[src/rtl/exu_oitf.sv]
// exu_oitf: outstanding instruction track FIFO for long-pipe (load/store) instructions
// Ports: clk, rst (async active-high)
//   dispatch   : dis_ena, dis_ready, dis_rdwen, dis_rdidx, dis_ptr
//   hazard     : disp_rs1idx/rs2idx, disp_rs1en/rs2en -> oitfrd_match_rs1/rs2/rd
//   retire     : oitf_ret_ena, oitf_ret_ptr, oitf_ret_rdwen, oitf_ret_rdidx, oitf_empty
// Option: define OITF_FULL_BYPASS_EN to let a full FIFO accept an allocation into
//   the slot freed by a same-cycle retire.
`ifndef ITAG_WIDTH
`define ITAG_WIDTH 2
`endif
`ifndef RFIDX_WIDTH
`define RFIDX_WIDTH 5
`endif
module exu_oitf #(
   parameter int OITF_DEPTH = 4
) (
   input  logic                    clk,
   input  logic                    rst,
   input  logic                    dis_ena,
   output logic                    dis_ready,
   input  logic                    dis_rdwen,
   input  logic [`RFIDX_WIDTH-1:0] dis_rdidx,
   output logic [`ITAG_WIDTH-1:0]  dis_ptr,
   input  logic [`RFIDX_WIDTH-1:0] disp_rs1idx,
   input  logic [`RFIDX_WIDTH-1:0] disp_rs2idx,
   input  logic                    disp_rs1en,
   input  logic                    disp_rs2en,
   output logic                    oitfrd_match_rs1,
   output logic                    oitfrd_match_rs2,
   output logic                    oitfrd_match_rd,
   input  logic                    oitf_ret_ena,
   output logic [`ITAG_WIDTH-1:0]  oitf_ret_ptr,
   output logic                    oitf_ret_rdwen,
   output logic [`RFIDX_WIDTH-1:0] oitf_ret_rdidx,
   output logic                    oitf_empty
);
   localparam int AW = `ITAG_WIDTH;
   localparam int RW = `RFIDX_WIDTH;
   logic [OITF_DEPTH-1:0] vld, rdwen;
   logic [RW-1:0]         rdidx [OITF_DEPTH];
   logic [AW-1:0]         alloc_ptr, ret_ptr;
   logic                  alloc_flg, ret_flg;
   logic                  full, alloc_fire, ret_fire, alloc_last, ret_last;
   logic                  m1, m2, md;
   assign oitf_empty = (alloc_ptr == ret_ptr) & (alloc_flg == ret_flg);
   assign full       = (alloc_ptr == ret_ptr) & (alloc_flg != ret_flg);
   assign ret_fire   = oitf_ret_ena & ~oitf_empty;
`ifdef OITF_FULL_BYPASS_EN
   assign dis_ready  = ~full | ret_fire;
`else
   assign dis_ready  = ~full;
`endif
   assign alloc_fire = dis_ena & dis_ready;
   assign alloc_last = alloc_ptr == AW'(OITF_DEPTH - 1);
   assign ret_last   = ret_ptr == AW'(OITF_DEPTH - 1);
   assign dis_ptr        = alloc_ptr;
   assign oitf_ret_ptr   = ret_ptr;
   assign oitf_ret_rdwen = rdwen[ret_ptr];
   assign oitf_ret_rdidx = rdidx[ret_ptr];
   always_ff @(posedge clk or posedge rst) begin
      if (rst) begin
         alloc_ptr <= '0;
         alloc_flg <= 1'b0;
         ret_ptr   <= '0;
         ret_flg   <= 1'b0;
      end else begin
         if (alloc_fire) begin
            alloc_ptr <= alloc_last ? '0 : alloc_ptr + 1'b1;
            alloc_flg <= alloc_flg ^ alloc_last;
         end
         if (ret_fire) begin
            ret_ptr <= ret_last ? '0 : ret_ptr + 1'b1;
            ret_flg <= ret_flg ^ ret_last;
         end
      end
   end
   // Allocation wins on a shared slot: only the full-bypass case can alias
   // alloc_ptr with ret_ptr, and there the new instruction takes the slot.
   always_ff @(posedge clk or posedge rst) begin
      if (rst) begin
         vld   <= '0;
         rdwen <= '0;
         for (int i = 0; i < OITF_DEPTH; i++) rdidx[i] <= '0;
      end else begin
         for (int i = 0; i < OITF_DEPTH; i++) begin
            if (alloc_fire && alloc_ptr == AW'(i)) begin
               vld[i]   <= 1'b1;
               rdwen[i] <= dis_rdwen;
               rdidx[i] <= dis_rdidx;
            end else if (ret_fire && ret_ptr == AW'(i)) begin
               vld[i] <= 1'b0;
            end
         end
      end
   end
   // Hazards look only at registered entries; a same-cycle allocation is not seen.
   always_comb begin
      m1 = 1'b0;
      m2 = 1'b0;
      md = 1'b0;
      for (int i = 0; i < OITF_DEPTH; i++) begin
         m1 = m1 | (vld[i] & rdwen[i] & (rdidx[i] == disp_rs1idx));
         m2 = m2 | (vld[i] & rdwen[i] & (rdidx[i] == disp_rs2idx));
         md = md | (vld[i] & rdwen[i] & (rdidx[i] == dis_rdidx));
      end
   end
   assign oitfrd_match_rs1 = m1 & disp_rs1en;
   assign oitfrd_match_rs2 = m2 & disp_rs2en;
   assign oitfrd_match_rd  = md & dis_rdwen;
endmodule

[config.mk]
export PLATFORM = asap7
export DESIGN_NAME = exu_oitf
export DESIGN_NICKNAME = d
export VERILOG_FILES = /design/src/rtl/exu_oitf.sv
export SDC_FILE = /design/constraint.sdc
export NUM_CORES = 1
export LEC_CHECK = 0
export ABC_AREA = 0
export BUFFER_PORTS_ARGS = -buffer_cell BUFx4_ASAP7_75t_R
export CORE_ASPECT_RATIO = 0.75
export CORE_UTILIZATION = 62
export CORNER = BC
export CTS_CLUSTER_DIAMETER = 10
export DETAILED_ROUTE_END_ITERATION = 6
export GPL_TIMING_DRIVEN = 0
export PLACE_DENSITY = 0.85
export SLEW_MARGIN = 30
export SYNTH_ARGS = -nofsm -noshare
export SYNTH_HDL_FRONTEND = slang
export SYNTH_SLANG_ARGS = --single-unit
[constraint.sdc]
# times in ps, capacitances in fF
create_clock -name clk -period 590 [get_ports clk]
set_input_delay 88.5 -clock clk [delete_from_list [all_inputs] [get_ports clk]]
set_output_delay 88.5 -clock clk [all_outputs]
set_load 1 [all_outputs]
# --- Yosys cells after proc, flatten, opt, wreduce, memory -nomap -nowiden ---
# Cells that the tools add are included.
word_totals:
  elab_cells: 107
  register_bits: 34
  mem_bits_ro: 0
  latchBits: 0
  output_inout_bits: 15
  mem_count: 0
  mem_bits_rw: 0
classes:
  add_sub_neg: 2
  n_shift: 0
  n_eq_ne: 21
  order_cmp: 2
  div_mod_pow: 0
  n_bitwise: 37
  muxes: 15
  n_reduce_logical: 14
  multipliers: 0
op_table:
  columns: ["cell", "n"]
  rows:
  - ["== test 5 bit", 12]
  - ["bitwise AND 1 bit", 23]
  - ["binary-select mux 5 bit (select 2 bit)", 1]
  - ["2-to-1 mux 5 bit", 2]
  - ["2-to-1 mux 1 bit", 9]
  - ["OR 1 bit", 9]
  - ["== test 2 bit, second input constant", 4]
  - ["logical AND 1 bit", 8]
  - ["nonzero test 2 bit", 4]
  - ["adder 2 x 1 -> 2 bit, second input constant", 2]
  - ["== test 2 x 1 -> 1 bit, second input constant", 2]
  - ["zero test 2 bit", 2]
  - ["2-to-1 mux 2 bit", 2]
  - [">= comparator 3 bit, second input constant", 1]
  - ["less-than comparator 2 x 3 -> 1 bit, second input constant", 1]
  - ["NOT 2 -> 3 bit", 1]
  - ["binary-select mux 1 bit (select 2 bit)", 1]
  - ["== test 2 bit", 1]
  - ["NOT 1 bit", 2]
  - ["bitwise XOR 1 bit", 2]
  - ["== test 1 bit", 1]
  - ["!= test 1 bit", 1]

# --- Longest topological paths before layout ---
# Gate-level depths: netlist (run 1).
depth:
  ltp_word: 7
  ltp_mapped: 6
  ltp_nobuf: 4

# --- Worst setup path before layout (run 1) ---
# No wires, ideal clock.
synth_path:
  kind: "input to output"
  from: "in dis_rdidx[4]"
  to: "out oitfrd_match_rd"
  required_time_ps: 501.5
  slack_ps: 304.6
  t_arrival_ps: 196.9
  cell_stages: 5
  cell_sequence: "BUFx2 > XOR2x2 > AND5x1 > AO32x1 > OA21x2"
synth_between:
  elab_chain_cells: 6
  elab_cells_between_ends: 12
  classes_between: "eq/ne (4); bitwise (8)"
synth_lines:
  columns: ["element", "line", "source"]
  rows:
  - ["start, declared", "22", "input logic [`RFIDX_WIDTH-1:0] dis_rdidx,"]
  - ["== test 5 bit", "104", "md = md | (vld[i] & rdwen[i] & (rdidx[i] == dis_rdidx));"]
  - ["bitwise AND 1 bit", "104", null]
  - ["OR 1 bit (2 in series)", "104", null]
  - ["OR 1 bit (*)", "104", null]
  - ["bitwise AND 1 bit (*)", "109", "assign oitfrd_match_rd = md & dis_rdwen;"]
  - ["end, declared", "30", "output logic oitfrd_match_rd,"]
# Mark *: on every way between the ends. The rest lies on a longest branch, timed or not.

# --- Worst setup path after layout (run 1) ---
layout_path:
  from: "in dis_rdidx[3]"
  to: "out oitfrd_match_rd"
# The elaborated chain is that of the path after synthesis.

==> results of run 1 <==
-- cell families after synthesis --
kind of cell,after synthesis
AO/OA/AOI/OAI,72
other,1
AND/OR/NAND/NOR,60
buffers and inverters,45
XOR/XNOR,55
flip-flops,34
-- sequential cells by signal, summed over array words and instances, names as in the netlist --
register / cells
dis_ptr: 2
rdidx: 20
oitf_ret_ptr: 2
vld: 4
alloc_flg: 1
rdwen: 4
ret_flg: 1
-- report_power, final --
| group | internal [uW] | leakage [uW] | switching, uW |
|---|---|---|---|
| clock | 32.5 | 0.000641 | 29.3 |
| sequential | 154 | 0.00419 | 37.3 |
| combinational | 290 | 0.0241 | 252 |
| total | 476 | 0.0289 | 318 |
-- stage by stage --
step	area, um^2	power (uW)
2_1_floorplan	42.69	640.6
3_3_place_gp	46.90	725.9
3_5_place_dp	46.90	733.0
4_1_cts	47.75	792.8
5_1_grt	48.16	817.5
6_report	48.16	794.5
-- worst max-delay path: stages --
cell	delay, ps
BUFx2	21
XOR2x2	28
AND5x1	28
AO32x1	20
OA21x2	17
BUFx4	17
-- cells in the final DEF, fill, tap and decap left out, types with 3 or more instances in the layout --
cell | synthesis | layout
XOR2x2 | 47 | 47
DFFASRHQNx1 | 34 | 34
TIEHIx1 | 1 | 34
BUFx2 | 27 | 33
AOI22x1 | 29 | 29
BUFx4 | 0 | 27
NOR2x1 | 17 | 17
INVx1 | 11 | 11
OA211x2 | 11 | 11
AND4x1 | 10 | 10
OAI21x1 | 9 | 9
OR2x2 | 9 | 9
NAND2x1 | 8 | 8
AO21x1 | 7 | 7
XNOR2x2 | 6 | 6
AND3x1 | 5 | 5
NAND3x2 | 4 | 4
OA21x2 | 4 | 4
BUFx12f | 3 | 3
OA31x2 | 3 | 3
-- area by class of cell --
type | count | area share
multi-input combinational | 187 | 0.5135
sequential | 34 | 0.2676
timing repair buffer | 29 | 0.06570
buffer | 32 | 0.06206
tie | 34 | 0.03088
tap | 50 | 0.03028
clock buffer | 8 | 0.01756
inverter | 13 | 0.01241
-- how the worst min path moves through the flow --
stage	startpoint	cells after the start	slack [ps]	endpoint
after floorplan	vld[0]	1	37	vld[0]
after global placement	vld[2]	1	38	vld[2]
after detailed placement	vld[2]	1	39	vld[2]
after CTS	vld[2]	1	39	vld[2]
after global routing	vld[0]	1	40	vld[0]
final	vld[1]	1	39	vld[1]
-- metal layers --
layer  wire length (um)  global-route usage  up-vias  share of wire
M4                   99             0.02615       38           0.12
M5                   29             0.02494        0          0.034
M2                  309              0.2435     1557           0.37
M6                    0                   0        0              0
M1                    -                   -     1013              -
M7                    0                   0        -              0
M3                  403              0.2030      235           0.48
==> results_dict.tcl, run 1 <==
set metrics [dict create \
    drt_wl_total_um 842 \
    clk-insertion-delay-late_ps 38 \
    cts_buffers 5 \
    synth_cell_types 33 \
    synth_xor_area_frac 0.2146 \
    synthesis.area_um2 41.25 \
    grt_first_pass_wirelength_um 1334 \
    whs_ps 38.91 \
    design.die.area_um2 103.5 \
    synthArstFlopShare 1.000 \
    root_buffer "BUFx2" \
    fmax_mhz 3210 \
    synth_seq_cells 34 \
    n_fill_cell 317 \
    setup_viol 0 \
    cts_htree_levels 2 \
    relSlewSlack 0.8020 \
    tns_ps 0 \
    layout.area.seq_um2 12.89 \
    cts_resized 0 \
    dp_cells 377 \
    wl_per_cell_um 2.176 \
    setup_ws_ps 278.5 \
    portBuffers 27 \
    grt_pass1_vias 2624 \
    die_w_um 11.42 \
    multi_input_area_um2 24.73 \
    synth_ff_type "DFFASRHQNx1" \
    pre_cts_ws_ps 281.1 \
    worstReg2RegStart "dis_ptr[0]" \
    drc 0 \
    fin_util 0.7637 \
    rsz0062_at_grt "no" \
    ant_nets 0 \
    avgSynthCellArea_um2 0.1545 \
    maxCapViolations 0 \
    pin_count 37 \
    layout.cells.non_filler 387 \
    cts.sinks 34 \
    ys_warn_count 1 \
    critPathRequiredTime_ps 501 \
    worst_pin_slew_ps 63.37 \
    die_h_um 9.064 \
    drtPass1Iterations 4 \
    cp_data_arrival_time_ps 223 \
    seq_area_frac_synth 0.3125 \
    r2r_cells 5 \
    synthAdderAreaFrac 0 \
    crit_path_end "oitfrd_match_rd" \
    ctsHoldBuffers 0 \
    layout_min_cycle_time_ps 311.5 \
    grt_start_max_net_pins 35 \
    hold_path.class "reg2reg" \
    antenna_cells 0 \
    clockBufferDepth 2 \
    synth_area_leaders "DFFASRHQNx1, XOR2x2, AOI22x1, BUFx2, NOR2x1" \
    rows 25 \
    drive_gt1_frac 0.4807 \
    finalMaxSlewViolations 0 \
    max-vdd-ir-drop_mv 4.180 \
    worstSetupPathType "in2out" \
    synth.top_cells.by_count "XOR2x2, DFFASRHQNx1, AOI22x1" \
    grt_usage 0.1026 \
    r2r_end "alloc_flg" \
    synth_top_cell_area_share 0.3125 \
    critical_path.startpoint_type "input pin" \
    nets 358 \
    critPathLaunch "dis_rdidx[3]" \
    synth-compound-area-share 0.2280 \
    vias 2843 \
    via_per_inst 7.346 \
    start_util 0.6541 \
    globalplace.congestion 0.5896 \
    skew_ps 3.585 \
    clk_pin_slew_ps 24 \
    syn2layout_area_growth_pct 16.75 \
    dr.first_iter.drc_count 50 \
    p_leak_uw 0.02894 \
    synth_largest_area_cell "DFFASRHQNx1" \
    rrSetupSlack_ps 381 \
    dp_hpwl_um 660.5 \
    outcome "complete, no violations" \
    cts_tree "done" \
    core_area_um2 63.06 \
    p_per_area_nw_per_um2 16500 \
    synth.most_common_cell "XOR2x2" \
    cp-end-kind "primary output" \
    grt_overflow 0 \
    cts_setup_buffers 0 \
    synth-simple-area-share 0.1569 \
    fin_crit_sh 0.5279 \
    hold_viol_final 0 \
    crit_fanout 7 \
    synth_comb_area_leader "compound AO/OA/AOI/OAI gates" \
    postSynthCellCount 267 \
]
Note: power is estimated with default switching activity, not from simulation.
==> run 2: changes to the inputs <==
Settings changed: ABC_AREA 0 to 1, CORE_UTILIZATION 62 to 60, PLACE_DENSITY 0.85 to 0.83.
Clock period 590 ps to 303 ps, I/O delays scaled along.
==> run 2 against run 1 <==
  * Area after synthesis is 12% higher
  * Highest routed layer unchanged
  * Sequential share of layout area decreased by 2.6 points
  * Cell count rose by 20%
==> results_dict.tcl, run 2 <==
set metrics [dict create \
    cp_data_arrival_time_ps 214 \
    sequentialPowerShare 0.252 \
    grt_first_pass_wirelength_um 1401 \
    internal_power_uw 886.4 \
    synthArstFlopShare 1.000 \
    wl_per_cell_um 1.880 \
    antenna_cells 0 \
    setup_viol 0 \
    cts.sinks 34 \
    synth_seq_cells 34 \
    ctsHoldBuffers 0 \
    crit_fanout 10 \
    grt_start_max_net_pins 35 \
    clk-insertion-delay-late_ps 38 \
    via_per_inst 6.670 \
    synth_ff_type "DFFASRHQNx1" \
    grt_pass1_vias 2899 \
    fmax_mhz 3858 \
    layout_commonest_cell "NAND2x1" \
    hold_path.class "in2async" \
    skew_ps 3.888 \
    die_w_um 12.12 \
    fin_crit_sh 0.8555 \
    drive_gt1_frac 0.3131 \
    pin_count 37 \
    portBuffers 29 \
    syn2layout_area_growth_pct 15.65 \
    p_switching_uw 696.6 \
    swShare 0.4400 \
    drc 0 \
    worst_pin_slew_ps 63.69 \
    relSlewSlack 0.8010 \
    synth_largest_area_cell "DFFASRHQNx1" \
    drt_wl_total_um 876 \
    multi_input_area_um2 29.57 \
    rows 27 \
    ys_warn_count 1 \
    critical_path.startpoint_type "flip-flop" \
    nets 433 \
    core_area_um2 73.22 \
    dr.first_iter.drc_count 56 \
    hold_viol_final 0 \
    ant_nets 0 \
    critPathLaunch "oitf_ret_ptr[0]" \
    worstSetupPathType "reg2out" \
    globalplace.congestion 0.5685 \
    synthesis.area_um2 46.10 \
    avgSynthCellArea_um2 0.1356 \
    root_buffer "BUFx2" \
    cp-end-kind "primary output" \
    setup_ws_ps 43.79 \
    synth.top_cells.by_count "NAND2x1, INVx1, XOR2x2" \
    design.die.area_um2 116.3 \
    seq_area_frac_synth 0.2796 \
    layout.area.seq_um2 12.89 \
    maxCapViolations 0 \
    wl_m4_um 87 \
    cts_resized 0 \
    wl_m3_um 426 \
    max-vdd-ir-drop_mv 8.259 \
    n_fill_cell 396 \
    mostFrequentLayoutCells "NAND2x1, INVx1, XOR2x2" \
    synth_cell_types 24 \
    clockBufferDepth 2 \
    postSynthCellCount 340 \
    pwr-share-comb 0.669 \
    synth_top_cell_area_share 0.2796 \
    grt_overflow 0 \
    synth.most_common_cell "NAND2x1" \
    p_per_area_nw_per_um2 29690 \
    start_util 0.6296 \
    drtPass1Iterations 4 \
    m2Wirelength_um 334 \
    worstReg2RegStart "ret_flg" \
    tns_ps 0 \
    cts_tree "done" \
    layout_min_cycle_time_ps 259.2 \
    cts_setup_buffers 0 \
    p_leak_uw 0.03042 \
    largest-register "rdidx" \
    cts_buffers 5 \
    outcome "complete, no violations" \
    top_regs "rdidx (20), rdwen (4), vld (4)" \
    vias 3108 \
    synth_area_leaders "DFFASRHQNx1, XOR2x2, NAND2x1, XNOR2x2, OAI21x1" \
    clk_pin_slew_ps 25 \
    clock_power_share 0.078 \
    pre_cts_ws_ps 87.52 \
    largest_reg_flops 20 \
    dp_hpwl_um 699.6 \
    cts_htree_levels 2 \
    finalMaxSlewViolations 0 \
    grt_usage 0.09565 \
    critPathRequiredTime_ps 258 \
    rsz0062_at_grt "no" \
    die_h_um 9.591 \
]
-- run 2: cell count changes after synthesis, sizes merged, moves of 13 or more --
cell and delta:
NAND2 +44, AOI22 -26, NOR2 +13, BUF -13, INV +29, OAI21 +18
NAND3 +14, XNOR2 +15
-- run 2: path summary, 6_finish.rpt --
path / depth (start not counted) / endpoint / slack [ps]
max: 6 / oitf_ret_rdidx[2] / 44
min: 2 / vld[2] / 19
max reg2reg: 7 / rdidx[0] / 98
min reg2reg: 1 / vld[1] / 40
max in group asynchronous: 4 / rdwen[1] / 214
min in group clk: 3 / rdwen[1] / 30
-- run 2: logic make-up after synthesis --
family	Yosys count	share of synthesized area
compound gates	58	0.1455
xor+xnor	59	0.2062
buf+inv	61	0.07812
flops	34	0.2796
other cells	1	0.0009488
simple gates	127	0.2897
-- run 2: stage by stage --
step	area [um^2]	util	instances	power, uW	hold slack (ps)
detailed placement	52.08	0.7113	456	1464	39.73
global route	53.32	0.7282	466	1636	18.32
global placement	52.08	0.7113	456	1450	38.88
finish	53.32	0.7282	466	1583	18.69
CTS	52.97	0.7234	464	1585	29.18
floorplan	47.55	-	373	1285	37.32
-- run 2: worst max-delay path: stages, from the launching register on --
cell and delay [ps]:
DFFASRHQNx1 54, BUFx4f 24, INVx1 11, BUFx2 29, AOI21x1 12, AO221x1 24
BUFx4 19
-- run 2: cell type report --
| class | instances | area share |
|---|---|---|
| Timing Repair Buffer | 31 | 0.06207 |
| Clock buffer | 8 | 0.01668 |
| Buffer | 19 | 0.03309 |
| Sequential cell | 34 | 0.2417 |
| Multi-Input combinational cell | 244 | 0.5546 |
| Tap cell | 54 | 0.02953 |
| Tie cell | 34 | 0.02789 |
| Inverter | 42 | 0.03445 |
-- run 2: power groups by stage --
stage	registers, uW	logic [uW]	clock network (uW)
after floorplan	386	899	0
after global placement	405	1050	0
after detailed placement	405	1060	0
after CTS	400	1060	125
after global routing	405	1100	129
final	399	1060	124
-- run 2: metal layers --
metal  vias up  global-route usage  part of all wire
M7           -                   0                 0
M6           0                   0                 0
M5           0             0.02371             0.033
M4          37             0.02247             0.099
M3         213              0.1896              0.49
M2        1690              0.2292              0.38
M1        1168                   -                 -
==> run 3: changes to the inputs <==
Settings changed: ABC_AREA 1 to 0, CORE_UTILIZATION 60 to 59, PLACE_DENSITY 0.83 to 0.82.
==> run 3 against run 2 <==
  * Critical path depth unchanged
  * Maximum frequency decreased by 0.69%
  * Via count decreased by 11%
  * Combinational power about the same
  * Routed wire length decreased by 5.9%
  * Sequential share of layout area increased by 2.6 points
  * Setup slack got worse by 1.8 ps
  * Largest power group unchanged
==> results_dict.tcl, run 3 (synthesis gave the netlist of run 1 again) <==
set metrics [dict create \
    cp_data_arrival_time_ps 216 \
    start_util 0.6113 \
    p_leak_uw 0.02894 \
    cts_setup_buffers 0 \
    die_h_um 9.241 \
    fin_crit_sh 0.8615 \
    nets 358 \
    layout.cells.non_filler 389 \
    skew_ps 3.449 \
    cts_buffers 5 \
    grt_start_max_net_pins 35 \
    wl_m3_um 394 \
    design.die.area_um2 107.7 \
    dpl_cell_area_um2 46.96 \
    outcome "complete, no violations" \
    max-vdd-ir-drop_mv 9.062 \
    vias 2771 \
    grt_pass1_vias 2603 \
    grt_first_pass_wirelength_um 1300 \
    dp_cells 379 \
    fin_util 0.7146 \
    maxCapViolations 0 \
    syn2layout_area_growth_pct 16.90 \
    clk_pin_slew_ps 23 \
    clk-insertion-delay-late_ps 38 \
    m2Wirelength_um 320 \
    cts_htree_levels 2 \
    cts_tree "done" \
    die_w_um 11.65 \
    layout_min_cycle_time_ps 261.0 \
    critical_path.startpoint_type "flip-flop" \
    tns_ps 0 \
    portBuffers 27 \
    worst_pin_slew_ps 63.79 \
    drtPass1Iterations 3 \
    wl_per_cell_um 2.118 \
    dp_hpwl_um 659.8 \
    setup_viol 0 \
    pin_count 37 \
    globalplace.congestion 0.6048 \
    mostFrequentLayoutCells "XOR2x2, DFFASRHQNx1, TIEHIx1" \
    via_per_inst 7.123 \
    dr.first_iter.drc_count 84 \
    cp-end-kind "primary output" \
    drt_wl_total_um 824 \
    clockBufferDepth 2 \
    core_area_um2 67.48 \
    cts.sinks 34 \
    drive_gt1_frac 0.4807 \
    crit_fanout 6 \
    antenna_cells 0 \
    worstReg2RegStart "dis_ptr[0]" \
    critPathLaunch "rdidx[19]" \
    worstSetupPathType "reg2out" \
    rows 26 \
    wl_m4_um 79 \
    relSlewSlack 0.8006 \
    largest_reg_flops 20 \
    grt_usage 0.09523 \
    routed.top_layer "M5" \
    largest-register "rdidx" \
    root_buffer "BUFx2" \
    ant_nets 0 \
    drc 0 \
    hold_viol_final 0 \
    layout_commonest_cell "XOR2x2" \
    rsz0062_at_grt "no" \
    critPathRequiredTime_ps 258 \
    final_area_um2 48.22 \
    ctsHoldBuffers 0 \
    top_regs "rdidx (20), rdwen (4), vld (4)" \
    cts_resized 0 \
    p_per_area_nw_per_um2 32010 \
    hold_path.class "in2async" \
    finalMaxSlewViolations 0 \
    fmax_mhz 3831 \
    grt_overflow 0 \
]
==> run 3: cell count changes in the layout (fill, tap and decap cells not counted), moves of 9 or more <==
cell,before,now
BUFx2,18,33
NOR2x1,26,17
AOI22x1,3,29
INVx1,42,11
NAND2x1,50,8
AOI21x1,11,2
XNOR2x2,21,6
XOR2x2,35,47
OA211x2,0,11
OAI21x1,27,9
NAND3x1,18,0
AND4x1,0,10
==> run 3: power by group <==
group / internal (uW) / total (uW) / switching [uW]
Combinational: 565 / 1050 / 489
Sequential: 299 / 371 / 71.9
Clock: 63.3 / 118 / 54.6
==> run 3: area by class of cell <==
cell class,count,area (um^2)
buffer,32,2.989
timing repair buffer,29,3.164
sequential,34,12.89
tap,52,1.516
inverter,13,0.5978
tie,34,1.487
clock buffer,8,0.8456
multi-input combinational,187,24.73
fill,349,19.26
==> run 3: worst paths after layout <==
check	to	slack, ps	cells after the start
setup / recovery	oitfrd_match_rd	42	6
setup reg to reg	alloc_flg	94	5
hold / removal	rdidx[8]	14	2
min in group clk	rdwen[0]	32	3
max in group asynchronous	rdidx[16]	222	4
hold reg to reg	vld[1]	39	1
==> run 3: critical path: stages (launching register included) <==
cell and delay (ps):
DFFASRHQNx1 41, BUFx2 23, XOR2x2 29, AND5x1 30
AO32x1 19, OA21x2 16, BUFx4 17
==> run 3: layer usage <==
layer / global-route usage / up-vias
M2: 0.2337 / 1557
M6: 0 / 0
M7: 0 / -
M4: 0.02487 / 36
M1: - / 1014
M3: 0.1815 / 164
M5: 0.02516 / 0
==> run 3: per-stage QoR <==
| stage | power [uW] | setup WS, ps | hold WS [ps] |
|---|---|---|---|
| after floorplan | 1247 | 103.7 | 37.49 |
| after global placement | 1415 | 82.17 | 38.39 |
| after detailed placement | 1426 | 81.89 | 39.04 |
| after CTS | 1542 | 41.61 | 31.40 |
| after global routing | 1591 | 34.88 | 12.40 |
| final | 1543 | 41.98 | 13.54 |
